`config.mk`:
```
export PLATFORM = ihp-sg13g2
export DESIGN_NAME = vga_timing_gen_flat
export DESIGN_NICKNAME = d
export VERILOG_FILES = /design/src/rtl/vga_pkg.sv /design/src/rtl/vga_timing_gen_if.sv /design/src/rtl/vga_delay_line.sv /design/src/rtl/vga_timing_gen.sv /design/src/flat_wrapper.sv
export SDC_FILE = /design/constraint.sdc
export NUM_CORES = 1
export LEC_CHECK = 0
export ABC_CLOCK_PERIOD_IN_PS = 4250
export BUFFER_PORTS_ARGS = -buffer_cell sg13g2_buf_2
export CAP_MARGIN = 20
export CORE_ASPECT_RATIO = 1.25
export CORE_MARGIN = 20
export CORE_UTILIZATION = 33
export DETAILED_ROUTE_END_ITERATION = 7
export PLACE_DENSITY_LB_ADDON = 0.08
export SYNTH_ARGS = -nofsm -noshare
export SYNTH_HDL_FRONTEND = slang
export SYNTH_SLANG_ARGS = --single-unit
```
`constraint.sdc`:
```
create_clock -name pix_clk -period 4.25 [get_ports pix_clk]
set_input_delay 1.275 -clock pix_clk [delete_from_list [all_inputs] [get_ports pix_clk]]
set_output_delay 1.275 -clock pix_clk [all_outputs]
set_load 0.01 [all_outputs]
```
`src/rtl/vga_pkg.sv`:
```
// vga_pkg: shared mode constants and the timing record carried through the output pipeline
package vga_pkg;
  localparam int XY_W = 16;
  localparam int VGA640_H_ACTIVE = 640;
  localparam int VGA640_H_FP     = 16;
  localparam int VGA640_H_SYNC   = 96;
  localparam int VGA640_H_BP     = 48;
  localparam int VGA640_V_ACTIVE = 480;
  localparam int VGA640_V_FP     = 10;
  localparam int VGA640_V_SYNC   = 2;
  localparam int VGA640_V_BP     = 33;
  localparam int SVGA800_H_ACTIVE = 800;
  localparam int SVGA800_H_FP     = 40;
  localparam int SVGA800_H_SYNC   = 128;
  localparam int SVGA800_H_BP     = 88;
  localparam int SVGA800_V_ACTIVE = 600;
  localparam int SVGA800_V_FP     = 1;
  localparam int SVGA800_V_SYNC   = 4;
  localparam int SVGA800_V_BP     = 23;
  typedef struct packed {
    logic            act;
    logic            hs;
    logic            vs;
    logic            ls;
    logic            fs;
    logic [XY_W-1:0] x;
    logic [XY_W-1:0] y;
  } vga_timing_t;
  function automatic int vga_total(input int act, input int fp, input int sync, input int bp);
    return act + fp + sync + bp;
  endfunction
endpackage

```
`src/rtl/vga_timing_gen_if.sv`:
```
// vga_timing_gen_if: raster timing bundle between the generator and video consumers
interface vga_timing_gen_if #(
  parameter int CNT_W = 11
);
  logic             pix_en;
  logic [CNT_W-1:0] hcount;
  logic [CNT_W-1:0] vcount;
  logic [CNT_W-1:0] x_pos;
  logic [CNT_W-1:0] y_pos;
  logic             active;
  logic             hsync;
  logic             vsync;
  logic             line_start;
  logic             frame_start;
  modport master (
    input  pix_en,
    output hcount, vcount, x_pos, y_pos, active, hsync, vsync, line_start, frame_start
  );
  modport slave (
    output pix_en,
    input  hcount, vcount, x_pos, y_pos, active, hsync, vsync, line_start, frame_start
  );
endinterface

```
`src/rtl/vga_delay_line.sv`:
```
// vga_delay_line: enabled shift register with asynchronous reset to a fixed value
module vga_delay_line #(
  parameter int           DEPTH     = 1,
  parameter int           W         = 1,
  parameter logic [W-1:0] RESET_VAL = '0
) (
  input  logic         clk,
  input  logic         rst_n,
  input  logic         en,
  input  logic [W-1:0] d,
  output logic [W-1:0] q
);
  logic [W-1:0] stage [DEPTH];
  // shift one stage per enabled clock; disabled clocks hold every stage
  always_ff @(posedge clk or negedge rst_n)
    if (!rst_n) begin
      for (int i = 0; i < DEPTH; i++) stage[i] <= RESET_VAL;
    end else if (en) begin
      stage[0] <= d;
      for (int i = 1; i < DEPTH; i++) stage[i] <= stage[i-1];
    end
  assign q = stage[DEPTH-1];
endmodule

```
`src/rtl/vga_timing_gen.sv`:
```
// vga_timing_gen: raster counters, sync/active decode and latency-aligned output pipeline
module vga_timing_gen
  import vga_pkg::*;
#(
  parameter int H_ACTIVE = 640,
  parameter int H_FP     = 16,
  parameter int H_SYNC   = 96,
  parameter int H_BP     = 48,
  parameter int V_ACTIVE = 480,
  parameter int V_FP     = 10,
  parameter int V_SYNC   = 2,
  parameter int V_BP     = 33,
  parameter bit H_POL    = 1'b1,
  parameter bit V_POL    = 1'b1,
  parameter int CNT_W    = 11,
  parameter int PIPE_DLY = 0
) (
  input logic              pix_clk,
  input logic              reset_n,
  vga_timing_gen_if.master vid
);
  localparam int H_TOTAL = vga_total(H_ACTIVE, H_FP, H_SYNC, H_BP);
  localparam int V_TOTAL = vga_total(V_ACTIVE, V_FP, V_SYNC, V_BP);
  // thresholds carry one spare bit so a boundary equal to 2**CNT_W still compares correctly
  localparam logic [CNT_W:0] H_LAST  = (CNT_W+1)'(H_TOTAL - 1);
  localparam logic [CNT_W:0] V_LAST  = (CNT_W+1)'(V_TOTAL - 1);
  localparam logic [CNT_W:0] H_ACT_E = (CNT_W+1)'(H_ACTIVE);
  localparam logic [CNT_W:0] V_ACT_E = (CNT_W+1)'(V_ACTIVE);
  localparam logic [CNT_W:0] HS_BEG  = (CNT_W+1)'(H_ACTIVE + H_FP);
  localparam logic [CNT_W:0] HS_END  = (CNT_W+1)'(H_ACTIVE + H_FP + H_SYNC);
  localparam logic [CNT_W:0] VS_BEG  = (CNT_W+1)'(V_ACTIVE + V_FP);
  localparam logic [CNT_W:0] VS_END  = (CNT_W+1)'(V_ACTIVE + V_FP + V_SYNC);
  localparam vga_timing_t RST_T = '{act: 1'b0, hs: ~H_POL, vs: ~V_POL, ls: 1'b0, fs: 1'b0,
                                    x: '0, y: '0};
  if (H_TOTAL > 2**CNT_W || V_TOTAL > 2**CNT_W || CNT_W > XY_W || PIPE_DLY < 0 || PIPE_DLY > 7)
  begin : g_bad_cfg
    $error("vga_timing_gen: illegal timing parameters");
  end
  logic [CNT_W-1:0] hcount, vcount;
  logic [CNT_W:0]   h, v;
  logic             h_wrap, v_wrap;
  vga_timing_t      cur, dly;
  logic             unused_xy_hi;
  assign h      = {1'b0, hcount};
  assign v      = {1'b0, vcount};
  assign h_wrap = h == H_LAST;
  assign v_wrap = v == V_LAST;
  // raster position: pixel counter wraps into the line counter, both frozen while pix_en is low
  always_ff @(posedge pix_clk or negedge reset_n)
    if (!reset_n) begin
      hcount <= '0;
      vcount <= '0;
    end else if (vid.pix_en) begin
      hcount <= h_wrap ? '0 : hcount + 1'b1;
      if (h_wrap) vcount <= v_wrap ? '0 : vcount + 1'b1;
    end
  // decode the raw position into the record that travels down the pipeline
  always_comb begin
    cur.act = h < H_ACT_E && v < V_ACT_E;
    cur.hs  = (h >= HS_BEG && h < HS_END) ? H_POL : ~H_POL;
    cur.vs  = (v >= VS_BEG && v < VS_END) ? V_POL : ~V_POL;
    cur.ls  = hcount == '0;
    cur.fs  = hcount == '0 && vcount == '0;
    cur.x   = XY_W'(hcount);
    cur.y   = XY_W'(vcount);
  end
  vga_delay_line #(
    .DEPTH    (PIPE_DLY + 1),
    .W        ($bits(vga_timing_t)),
    .RESET_VAL(RST_T)
  ) u_dly (
    .clk  (pix_clk),
    .rst_n(reset_n),
    .en   (vid.pix_en),
    .d    (cur),
    .q    (dly)
  );
  assign unused_xy_hi    = ^{dly.x, dly.y};
  assign vid.hcount      = hcount;
  assign vid.vcount      = vcount;
  assign vid.x_pos       = CNT_W'(dly.x);
  assign vid.y_pos       = CNT_W'(dly.y);
  assign vid.active      = dly.act;
  assign vid.hsync       = dly.hs;
  assign vid.vsync       = dly.vs;
  assign vid.line_start  = dly.ls;
  assign vid.frame_start = dly.fs;
endmodule
```
`src/flat_wrapper.sv`:
```
// flat-port wrapper written by rule: the top's interface ports become plain ports
module vga_timing_gen_flat import vga_pkg::*;
#(
  parameter int H_ACTIVE = 640,
  parameter int H_FP     = 16,
  parameter int H_SYNC   = 96,
  parameter int H_BP     = 48,
  parameter int V_ACTIVE = 480,
  parameter int V_FP     = 10,
  parameter int V_SYNC   = 2,
  parameter int V_BP     = 33,
  parameter bit H_POL    = 1'b1,
  parameter bit V_POL    = 1'b1,
  parameter int CNT_W    = 11,
  parameter int PIPE_DLY = 0
)
  (pix_clk, reset_n, vid_pix_en, vid_hcount, vid_vcount, vid_x_pos, vid_y_pos, vid_active, vid_hsync, vid_vsync, vid_line_start, vid_frame_start);
  vga_timing_gen_if #(.CNT_W(CNT_W)) vid_i ();
  input logic pix_clk;
  input logic reset_n;
  input wire logic [$bits(vid_i.pix_en)-1:0] vid_pix_en;
  output wire logic [$bits(vid_i.hcount)-1:0] vid_hcount;
  output wire logic [$bits(vid_i.vcount)-1:0] vid_vcount;
  output wire logic [$bits(vid_i.x_pos)-1:0] vid_x_pos;
  output wire logic [$bits(vid_i.y_pos)-1:0] vid_y_pos;
  output wire logic [$bits(vid_i.active)-1:0] vid_active;
  output wire logic [$bits(vid_i.hsync)-1:0] vid_hsync;
  output wire logic [$bits(vid_i.vsync)-1:0] vid_vsync;
  output wire logic [$bits(vid_i.line_start)-1:0] vid_line_start;
  output wire logic [$bits(vid_i.frame_start)-1:0] vid_frame_start;
  assign vid_i.pix_en = vid_pix_en;
  assign vid_hcount = vid_i.hcount;
  assign vid_vcount = vid_i.vcount;
  assign vid_x_pos = vid_i.x_pos;
  assign vid_y_pos = vid_i.y_pos;
  assign vid_active = vid_i.active;
  assign vid_hsync = vid_i.hsync;
  assign vid_vsync = vid_i.vsync;
  assign vid_line_start = vid_i.line_start;
  assign vid_frame_start = vid_i.frame_start;
  vga_timing_gen #(.H_ACTIVE(H_ACTIVE), .H_FP(H_FP), .H_SYNC(H_SYNC), .H_BP(H_BP), .V_ACTIVE(V_ACTIVE), .V_FP(V_FP), .V_SYNC(V_SYNC), .V_BP(V_BP), .H_POL(H_POL), .V_POL(V_POL), .CNT_W(CNT_W), .PIPE_DLY(PIPE_DLY)) u_core (.pix_clk(pix_clk), .reset_n(reset_n), .vid(vid_i));
endmodule
```
# Yosys cells after proc, flatten, opt, wreduce, memory -nomap -nowiden
# Cells that the tools add are included.
# word_totals
in_bits,3
register_bits,49
# op_classes
n_mux,4
reduce_logical,7
n_addsub,2
n_lt_le_gt_ge,6
n_eq_ne,2
# ops
op,n
"11-bit by 1-bit adder with 11-bit output, second input constant",2
"11-bit by 10-bit equality test with 1-bit output, second input constant",2
11-bit zero test,2
"11-bit by 10-bit < comparator with 1-bit output, second input constant",2
"11-bit by 9-bit < comparator with 1-bit output, second input constant",2
11-bit 2-to-1 mux,2
"11-bit by 10-bit greater-or-equal comparator with 1-bit output, second input constant",1
"11-bit by 9-bit greater-or-equal comparator with 1-bit output, second input constant",1
1-bit logical AND,4
1-bit 2-to-1 mux,2
2-bit AND reduction,1

# Longest topological paths before layout
# Gate-level depths: netlist of the first run.
# depth
word_depth,3
ltp_mapped,6
ltp_nobuf,4

# Hierarchy
# From an unflattened synthesis of the first run, not the netlist that was laid out.
# unflattened
hier_cells,219
area_unflattened_um2,4980.4
# by_module_without_submodules
module,area_per_inst_um2,cells_per_inst,seq_area_each_um2,n_inst
vga_delay_line,2678.1,78,1812.6,1
vga_timing_gen,2302.4,141,1077.8,1

# Worst setup path before layout of the first run
# No wires, ideal clock.
# synth_timing
kind,input to register
start,input vid_pix_en
end,"register u_core.vcount[10], in the netlist u_core.vid.vcount[10]"
path_buffers,2
stages,6
setup_ns,0.124
arrival_ns,2.122
slack_ns,2.004
cell_sequence,buf_8 -> nand4_1 -> or2_1 -> buf_4 -> nor4_2 -> xor2_1
# synth_between
elab_chain_len,1
# synth_rtl
element,line_no,text
"start, declared",flat_wrapper.sv:21,input wire logic [$bits(vid_i.pix_en)-1:0] vid_pix_en;
2-bit AND reduction (no source line),-,
"end signal, assigned",vga_timing_gen.sv:55,if (h_wrap) vcount <= v_wrap ? '0 : vcount + 1'b1;
"end, declared",vga_timing_gen.sv:39,"logic [CNT_W-1:0] hcount, vcount;"
# Every way passes these cells.
# A chain may end at the register's enable or synchronous reset.

# Worst setup path after layout of the first run
# layout_timing
start,input vid_pix_en
end,"register u_core.vcount[9], in the netlist u_core.vid.vcount[9]"
# Same word-level chain as after synthesis.

==> flow_summary.json, run 1 <==
{
  "gp_routability_congestion": 0.489,
  "slew_headroom": 0.823,
  "final.period_utilization": 0.549,
  "placed_cell_area_um2": 4520,
  "clkPwrFrac": 0.175,
  "overflow": 0,
  "syn_area_um2": 4160,
  "critPathLaunchType": "input port",
  "p_int_mw": 0.858,
  "dp.cells": 250,
  "fin_cells": 266,
  "hpwl_mm": 5.92,
  "ys.warnings.count": 1,
  "reg2reg_slack_ps": 2800,
  "synthCells": 210,
  "r2r_cells": 5,
  "cts.sinks": 49,
  "utilization": 0.388,
  "hold_path.startpoint": "u_core.u_dly.q[34]",
  "detail_route.first_pass.iterations": 4,
  "rr_endpoint": "u_core.vid.vcount[9]",
  "ys_seq_area_frac": 0.577,
  "cts_setup_buffers": 0,
  "cp_top_family": "simple AND/OR/NAND/NOR gates",
  "tns_ps": 0,
  "maxCapViolCount": 0,
  "synth_seq_cells": 49,
  "io_buffers": 51,
  "switchingPower_mw": 0.215,
  "remaining_drc_errors": 0,
  "vdd_drop_max_uv": 1560,
  "tightest_slew_ps": 445,
  "avgSynthCellArea_um2": 19.8,
  "max_freq_ghz": 0.428,
  "wl_per_cell_um": 29.0,
  "finalSetupViolations": 0,
  "h-tree-depth": 3,
  "end_kind": "flop",
  "cts_tree": "built",
  "netSwitchingFraction": 0.200,
  "grt_pass1_vias": 1677,
  "hold_path.class": "flop to flop",
  "crit_path_top_delay_cell": "nand4_1",
  "antenna_found_initial": 0,
  "ios": 52,
  "metal3_length_mm": 3.32,
  "crit_chain": "buf_2 > nand4_1 > or2_1 > buf_1 > or4_1 > a22oi_1",
  "drtIter0Drc": 66,
  "cts_inserted_buffers": 9,
  "fp-row-count": 32,
  "drive_gt1_frac": 0.244,
  "die_w_um": 140,
  "synth_cell_type_count": 27,
  "worst_ep_arrival_time_ps": 2440,
  "grt_pass1_wl_mm": 11.8,
  "die_y_um": 166,
  "hold_viol": 0,
  "required_ps": 4360,
  "route.metal4.wl_um": 48,
  "vias": 1583,
  "syn_to_final_growth_pct": 12.7,
  "final_common_cell": "buf_2",
  "fp.coreArea_um2": 12100,
  "cp_num_buf_inv": 2,
  "skew_ps": 3.44,
  "metal2_length_mm": 4.34,
  "slew_violations": 0,
  "grt_max_degree": 9,
  "hold_path_end": "u_core.u_dly.q[34]",
  "crit_type": "input port to flop",
  "grt_use_total": 0.0473,
  "power_frac_seq": 0.694,
  "n_antenna_cell": 0,
  "final_area_um2": 4690,
  "clk_pin_slew_ps": 50,
  "power.density_nw_per_um2": 229,
  "syn_nets": 213,
  "clockBufferDepth": 2,
  "root_buffer": "buf_4",
  "crit_fanout": 8,
  "drv_fanout": 0,
  "rsz0062_at_grt": "no",
  "cts_resized": 0,
  "drtAntennaViolNets": 0,
  "wl_mm": 7.71,
  "nWellTaps": 0,
  "final_cell_mix": "51 x buf_2, 49 x dfrbpq_1, 22 x mux2_1",
  "start_util": 0.345,
  "combPwrFrac": 0.131,
  "p_leak_nw": 481,
  "clk_latency_ps": 230,
  "status": "finished, final reports clean",
  "min_period_ps": 2330,
  "reg2reg_from": "u_core.vid.hcount[1]",
  "cpPeakStageDelay_ps": 300,
  "cts_hold_buf": 0,
  "avgViaCountPerCell": 5.95,
  "worstHoldPathCells": 2,
  "nets": 264,
  "dieArea_um2": 23200,
  "fin_hold_ws_ps": 299
}
[synth_stat cells, drive strengths merged]
master	n	area (um^2)
nand2b	5	45.4
buf	28	227
nor4	9	142
nor3	9	81.6
xnor2	7	102
a21o	1	12.7
xor2	8	116
a221oi	2	29.0
nand2	7	50.8
or3	3	38.1
a21oi	1	9.07
nand3	11	99.8
a22oi	2	21.7
and2	3	27.2
dfrbpq	49	2400
nor2	6	47.2
or2	3	27.2
mux2	22	399
or4	1	14.5
nand4	8	87.1
nor2b	1	9.07
inv	12	65.3
o21ai	12	109
[per-layer routing]
metal   vias to the layer above  share of wire  track usage
Metal1                      858              -            -
Metal3                        8           0.43       0.0710
Metal5                        -              0            0
Metal4                        0         0.0062            0
Metal2                      717           0.56        0.126
[flip-flops by register name, indices dropped and copies added (netlist names)]
signal / cells
u_core.u_dly.q: 27
u_core.vid.vcount: 11
u_core.vid.hcount: 11
[power by group through the flow]
| stage | Combinational, mW | Sequential (mW) | Clock (mW) |
|---|---|---|---|
| floorplan | 0.0808 | 0.748 | 0 |
| global placement | 0.147 | 0.754 | 0 |
| detailed placement | 0.145 | 0.755 | 0 |
| CTS | 0.146 | 0.747 | 0.193 |
| global route | 0.156 | 0.751 | 0.208 |
| finish | 0.141 | 0.745 | 0.188 |
[worst max path at each step]
stage | depth (start not counted) | to | slack (ps) | startpoint
after floorplan | 6 | u_core.vid.vcount[10] | 2000 | vid_pix_en
after global placement | 6 | u_core.vid.vcount[9] | 1730 | vid_pix_en
after detailed placement | 6 | u_core.vid.vcount[9] | 1680 | vid_pix_en
after CTS | 6 | u_core.vid.vcount[9] | 1930 | vid_pix_en
after global routing | 6 | u_core.vid.vcount[9] | 1870 | vid_pix_en
final | 6 | u_core.vid.vcount[9] | 1920 | vid_pix_en
[worst register-to-register path, stage delays in order (launching register included)]
cell and delay, ps:
dfrbpq_1 260, nand4_1 320, or2_1 280, buf_1 170, or4_1 230, a22oi_1 80
[through the flow]
step | setup slack (ps) | power [mW]
2_1_floorplan | 2000 | 0.829
3_3_place_gp | 1730 | 0.901
3_5_place_dp | 1680 | 0.900
4_1_cts | 1930 | 1.09
5_1_grt | 1870 | 1.12
6_report | 1920 | 1.07
[cells by family after synthesis]
group,count (synthesis),synth area share
and+or+nand+nor,66,0.161
AOI/OAI and AO/OA,18,0.0436
xor gates and xnor gates,15,0.0523
muxes,22,0.0959
DFF,49,0.577
buffers and inverters,40,0.0702
[final cells by class]
cell class	count	area, um^2
fillers	762	7390
flip-flops and latches	49	2400
multi-input cells	121	1470
repair buffers	68	586
clock buffers	9	131
inverters	12	65.3
clock inverters	7	38.1
No activity file was read; power rests on OpenSTA's default activity.
==> run 2: changes to the inputs <==
- ABC_AREA: unset -> 1
- ABC_CLOCK_PERIOD_IN_PS: 4250 -> 2150
- clock period: 4.25 -> 2.15 ns (I/O delays scaled with it)
==> run 2 against run 1 <==
  * Clock skew hardly changed
  * Critical path type unchanged
  * First-iteration DRC count grew 23%
  * Critical path depth down 1
  * Non-clock buffer count is 1 lower
  * Synthesized area down 0.22%
  * Routed wire length increased by 8.6%
  * Final area rose by 0.35%
  * Register-to-register slack worse by 1800 ps
==> flow_summary.json, run 2 <==
{
  "status": "finished, final reports clean",
  "synth_top_area_cell": "dfrbpq_1",
  "io_buffers": 51,
  "drtIter0Drc": 81,
  "synthCells": 251,
  "cts_setup_buffers": 0,
  "clockBufferDepth": 2,
  "hpwl_mm": 6.58,
  "placed_cell_area_um2": 4540,
  "synth_seq_cells": 49,
  "ios": 52,
  "hold_viol": 0,
  "grt_max_degree": 9,
  "skew_ps": 3.40,
  "crit_chain": "buf_2 > buf_1 > buf_1 > buf_1 > mux2_1",
  "r2r_cells": 7,
  "clk_latency_ps": 240,
  "clk_pin_slew_ps": 50,
  "die_w_um": 140,
  "remaining_drc_errors": 0,
  "regArea_um2": 2400,
  "drv_fanout": 0,
  "vias": 1729,
  "min_period_ps": 1400,
  "crit_path_top_delay_cell": "buf_1",
  "cts.sinks": 49,
  "hold_path.class": "flop to flop",
  "ys_seq_area_frac": 0.578,
  "critPathLaunchType": "input port",
  "grt_pass1_wl_mm": 12.7,
  "h-tree-depth": 3,
  "syn_to_final_growth_pct": 13.3,
  "start_util": 0.344,
  "drtAntennaViolNets": 0,
  "slew_violations": 0,
  "required_ps": 2280,
  "final.period_utilization": 0.650,
  "syn_area_um2": 4150,
  "fp-row-count": 32,
  "final_cell_mix": "52 x buf_2, 49 x dfrbpq_1, 32 x inv_1",
  "utilization": 0.390,
  "synthTopCellsByArea": "dfrbpq_1 58%, nand2_1 5.2%, buf_1 4.7%, nor2_1 4.4%, a21oi_1 3.7%",
  "detail_route.first_pass.iterations": 4,
  "cts_hold_buf": 0,
  "final_area_um2": 4700,
  "nWellTaps": 0,
  "grt_pass1_vias": 1836,
  "crit_fanout": 8,
  "fp.coreArea_um2": 12100,
  "netlist.area_leader.share": 0.578,
  "power.density_nw_per_um2": 491,
  "largest_register_ffs": 27,
  "ys.warnings.count": 1,
  "max_freq_ghz": 0.715,
  "cts_tree": "built",
  "maxCapViolCount": 0,
  "antenna_found_initial": 0,
  "final_common_cell": "buf_2",
  "nets": 305,
  "grt_use_total": 0.0518,
  "crit_path_frequent_cell": "buf_1",
  "synth_cell_type_count": 23,
  "die_y_um": 165,
  "wl_per_cell_um": 27.3,
  "worst_ep_arrival_time_ps": 1530,
  "crit_type": "input port to flop",
  "wl_mm": 8.37,
  "p_leak_nw": 474,
  "num-fill-cells": 795,
  "worstHoldPathCells": 2,
  "avgSynthCellArea_um2": 16.5,
  "synth_common_cells": "49 x dfrbpq_1, 30 x nand2_1, 27 x buf_1",
  "finalSetupViolations": 0,
  "synth_most_common_cell": "dfrbpq_1",
  "drive_gt1_frac": 0.231,
  "syn_nets": 254,
  "slew_headroom": 0.873,
  "tightest_slew_ps": 320,
  "cpPeakStageDelay_ps": 210,
  "synth_top_flop_cell": "dfrbpq_1",
  "cts_inserted_buffers": 9,
  "end_kind": "flop",
  "avgViaCountPerCell": 5.63,
  "gp_routability_congestion": 0.480,
  "rsz0062_at_grt": "no",
  "cts_resized": 0,
  "tns_ps": 0,
  "n_antenna_cell": 0,
  "overflow": 0,
  "root_buffer": "buf_4",
  "multi_input_area_um2": 1400,
  "vdd_drop_max_uv": 5330,
  "dieArea_um2": 23200
}
## run 2: final cells by class
class                           instances  share of cell area
Clock inverter                          7             0.00810
Clock buffer                            9              0.0278
Sequential cell                        49               0.510
Multi-Input combinational cell        148               0.298
Inverter                               27              0.0320
Timing Repair Buffer                   67               0.123
## run 2: routing by layer
metal   vias to the layer above  wire (um)  track usage
Metal1                      935          -            -
Metal2                      792       4710        0.134
Metal3                        2       3640       0.0806
Metal4                        0         22            0
Metal5                        -          0            0
## run 2: worst max-delay path, delay by kind of cell
kind	cells	cell delay (ps)
buffers and inverters	4	690
muxes	1	190
## run 2: power breakdown
group	switching (mW)	internal, mW
combinational	0.218	0.173
sequential	0.104	1.43
clock	0.215	0.164
## run 2: worst paths after layout
path                                    endpoint  slack [ps]                 start
setup / recovery               u_core.u_dly.q[5]         750            vid_pix_en
hold / removal                u_core.u_dly.q[32]         300    u_core.u_dly.q[32]
setup reg to reg           u_core.vid.hcount[10]         950  u_core.vid.hcount[1]
hold reg to reg               u_core.u_dly.q[32]         300    u_core.u_dly.q[32]
max in group asynchronous   u_core.vid.hcount[1]        1040               reset_n
min in group asynchronous   u_core.vid.vcount[5]         630               reset_n
## run 2: logic make-up after synthesis
kind of cell,synth area share
multiplexers,0.0219
flip-flops,0.578
XOR/XNOR,0.0490
buffers and inverters,0.0835
AO/OA/AOI/OAI,0.0695
AND/OR/NAND/NOR,0.198
## run 2: per-stage QoR
step | hold slack [ps] | power [mW] | instances | setup WS [ps]
after floorplan | 273 | 1.77 | 251 | 809
after global placement | 284 | 1.96 | 291 | 499
after detailed placement | 282 | 1.96 | 291 | 495
after CTS | 299 | 2.34 | 307 | 763
after global routing | 315 | 2.42 | 307 | 673
final | 299 | 2.31 | 307 | 752
==> run 3: changes to the inputs <==
- ABC_CLOCK_PERIOD_IN_PS: 2150 -> 1200
- clock period: 2.15 -> 1.2 ns (I/O delays scaled with it)
==> run 3 against run 2 <==
  * Die area did not move
  * Final cell count rose by 8.1%
  * Global-route usage rose by 0.15 points
  * First-iteration DRC count rose by 49%
  * Routed wire length rose by 1.7%
  * Via count rose by 2.7%
  * Combinational power rose by 110%
  * Non-clock buffer count rose by 25
  * Critical path depth rose by 3
  * Sequential power rose by 75%
  * Core utilization rose by 1.7 points
==> flow_summary.json, run 3 (synthesized netlist as in run 2, its figures left out) <==
{
  "wl_per_cell_um": 25.6,
  "maxCapViolCount": 0,
  "metal3_length_mm": 3.50,
  "final.period_utilization": 0.904,
  "vdd_drop_max_uv": 12700,
  "clockBufferDepth": 2,
  "crit_type": "flop to flop",
  "antenna_found_initial": 0,
  "crit_path_top_delay_cell": "dfrbpq_1",
  "cts_tree": "built",
  "power.density_nw_per_um2": 853,
  "die_w_um": 140,
  "grt_max_degree": 9,
  "p_leak_nw": 459,
  "critPathLaunchType": "flop",
  "route.metal4.wl_um": 2,
  "hold_path.class": "flop to flop",
  "drtAntennaViolNets": 0,
  "hpwl_mm": 6.80,
  "clk_latency_ps": 240,
  "grt_use_total": 0.0533,
  "final_cell_mix": "55 x buf_2, 49 x dfrbpq_1, 36 x buf_1",
  "cpPeakStageDelay_ps": 230,
  "final_common_cell": "buf_2",
  "syn_to_final_growth_pct": 18.4,
  "cp_num_buf_inv": 2,
  "root_buffer": "buf_4",
  "drive_gt1_frac": 0.229,
  "fp.coreArea_um2": 12100,
  "die_y_um": 165,
  "rsz0062_at_grt": "no",
  "end_kind": "flop",
  "cts.sinks": 49,
  "wl_mm": 8.51,
  "max_freq_ghz": 0.921,
  "skew_ps": 2.44,
  "num-fill-cells": 801,
  "start_util": 0.344,
  "worst_ep_arrival_time_ps": 1200,
  "status": "finished, final reports clean",
  "min_period_ps": 1090,
  "nets": 330,
  "cp_top_family": "simple AND/OR/NAND/NOR gates",
  "largest_register_ffs": 27,
  "h-tree-depth": 3,
  "tns_ps": 0,
  "hold_viol": 0,
  "cts_inserted_buffers": 9,
  "placed_cell_area_um2": 4720,
  "crit_fanout": 7,
  "dieArea_um2": 23200,
  "clk_pin_slew_ps": 50,
  "overflow": 0,
  "drv_fanout": 0,
  "required_ps": 1320,
  "n_antenna_cell": 0,
  "avgViaCountPerCell": 5.35,
  "vias": 1776,
  "crit_chain": "nand2_2 > nor2_1 > nand3_1 > nor2b_2 > buf_8 > inv_2 > nor2_2 > xor2_1",
  "drtIter0Drc": 121,
  "ios": 52,
  "cts_hold_buf": 0,
  "nWellTaps": 0,
  "final_area_um2": 4920,
  "gp_routability_congestion": 0.487,
  "slew_violations": 0,
  "remaining_drc_errors": 0,
  "finalSetupViolations": 0,
  "slew_headroom": 0.895,
  "grt_pass1_wl_mm": 13.1,
  "grt_pass1_vias": 1872,
  "metal2_length_mm": 5.01,
  "io_buffers": 51,
  "tightest_slew_ps": 263,
  "fp-row-count": 32,
  "detail_route.first_pass.iterations": 4
}
## run 3: cell count changes in the layout (fill, tap and decap cells not counted), sizes merged
cell | previous run | this run
buf | 76 | 101
## run 3: layout make-up
class | instances | area (um^2) | area share
multi-input cells | 148 | 1410 | 0.287
flip-flops and latches | 49 | 2400 | 0.488
clock inverters | 7 | 38.1 | 0.00775
repair buffers | 92 | 784 | 0.159
inverters | 27 | 151 | 0.0306
clock buffers | 9 | 131 | 0.0266
## run 3: path summary, 6_finish.rpt
check	from	end	slack, ps	cells past startpoint
worst min-delay path	u_core.u_dly.q[21]	u_core.u_dly.q[21]	290	2
min in group asynchronous	reset_n	u_core.u_dly.q[36]	550	2
worst min register to register	u_core.u_dly.q[21]	u_core.u_dly.q[21]	290	2
worst max-delay path	u_core.vid.hcount[2]	u_core.vid.vcount[10]	110	8
worst max register to register	u_core.vid.hcount[2]	u_core.vid.vcount[10]	110	8
max in group asynchronous	reset_n	u_core.u_dly.q[18]	480	3
## run 3: tightest hold or removal path, stage by stage (launching register included)
cell	delay (ps)
dfrbpq_1	180
inv_1	40
o21ai_1	50
## run 3: repair_timing
item | in CTS | in global routing
gates resized for setup | 0 | 1
endpoints found under the setup margin | 0 | 7
setup buffers | 0 | 1
## run 3: layer usage
| layer | part of all wire | vias up | GRT usage |
|---|---|---|---|
| Metal5 | 0 | - | 0 |
| Metal4 | 0.00023 | 0 | 0 |
| Metal3 | 0.41 | 2 | 0.0777 |
| Metal2 | 0.59 | 786 | 0.145 |
| Metal1 | - | 988 | - |
## run 3: through the flow
| stage | setup slack, ps | utilization | hold WS [ps] | power [mW] | std cells |
|---|---|---|---|---|---|
| global route | 16.4 | 0.407 | 311 | 4.41 | 332 |
| global placement | 1.94 | 0.390 | 282 | 3.58 | 315 |
| floorplan | 144 | - | 273 | 3.17 | 251 |
| detailed placement | -29.5 | 0.390 | 283 | 3.57 | 315 |
| finish | 115 | 0.407 | 295 | 4.19 | 332 |
| CTS | 59.6 | 0.404 | 299 | 4.25 | 331 |
## run 3: report_power, final
group          switching (mW)  total [mW]  internal (mW)
sequential              0.129        2.69           2.57
combinational           0.464       0.816          0.352
clock                   0.388       0.683          0.294
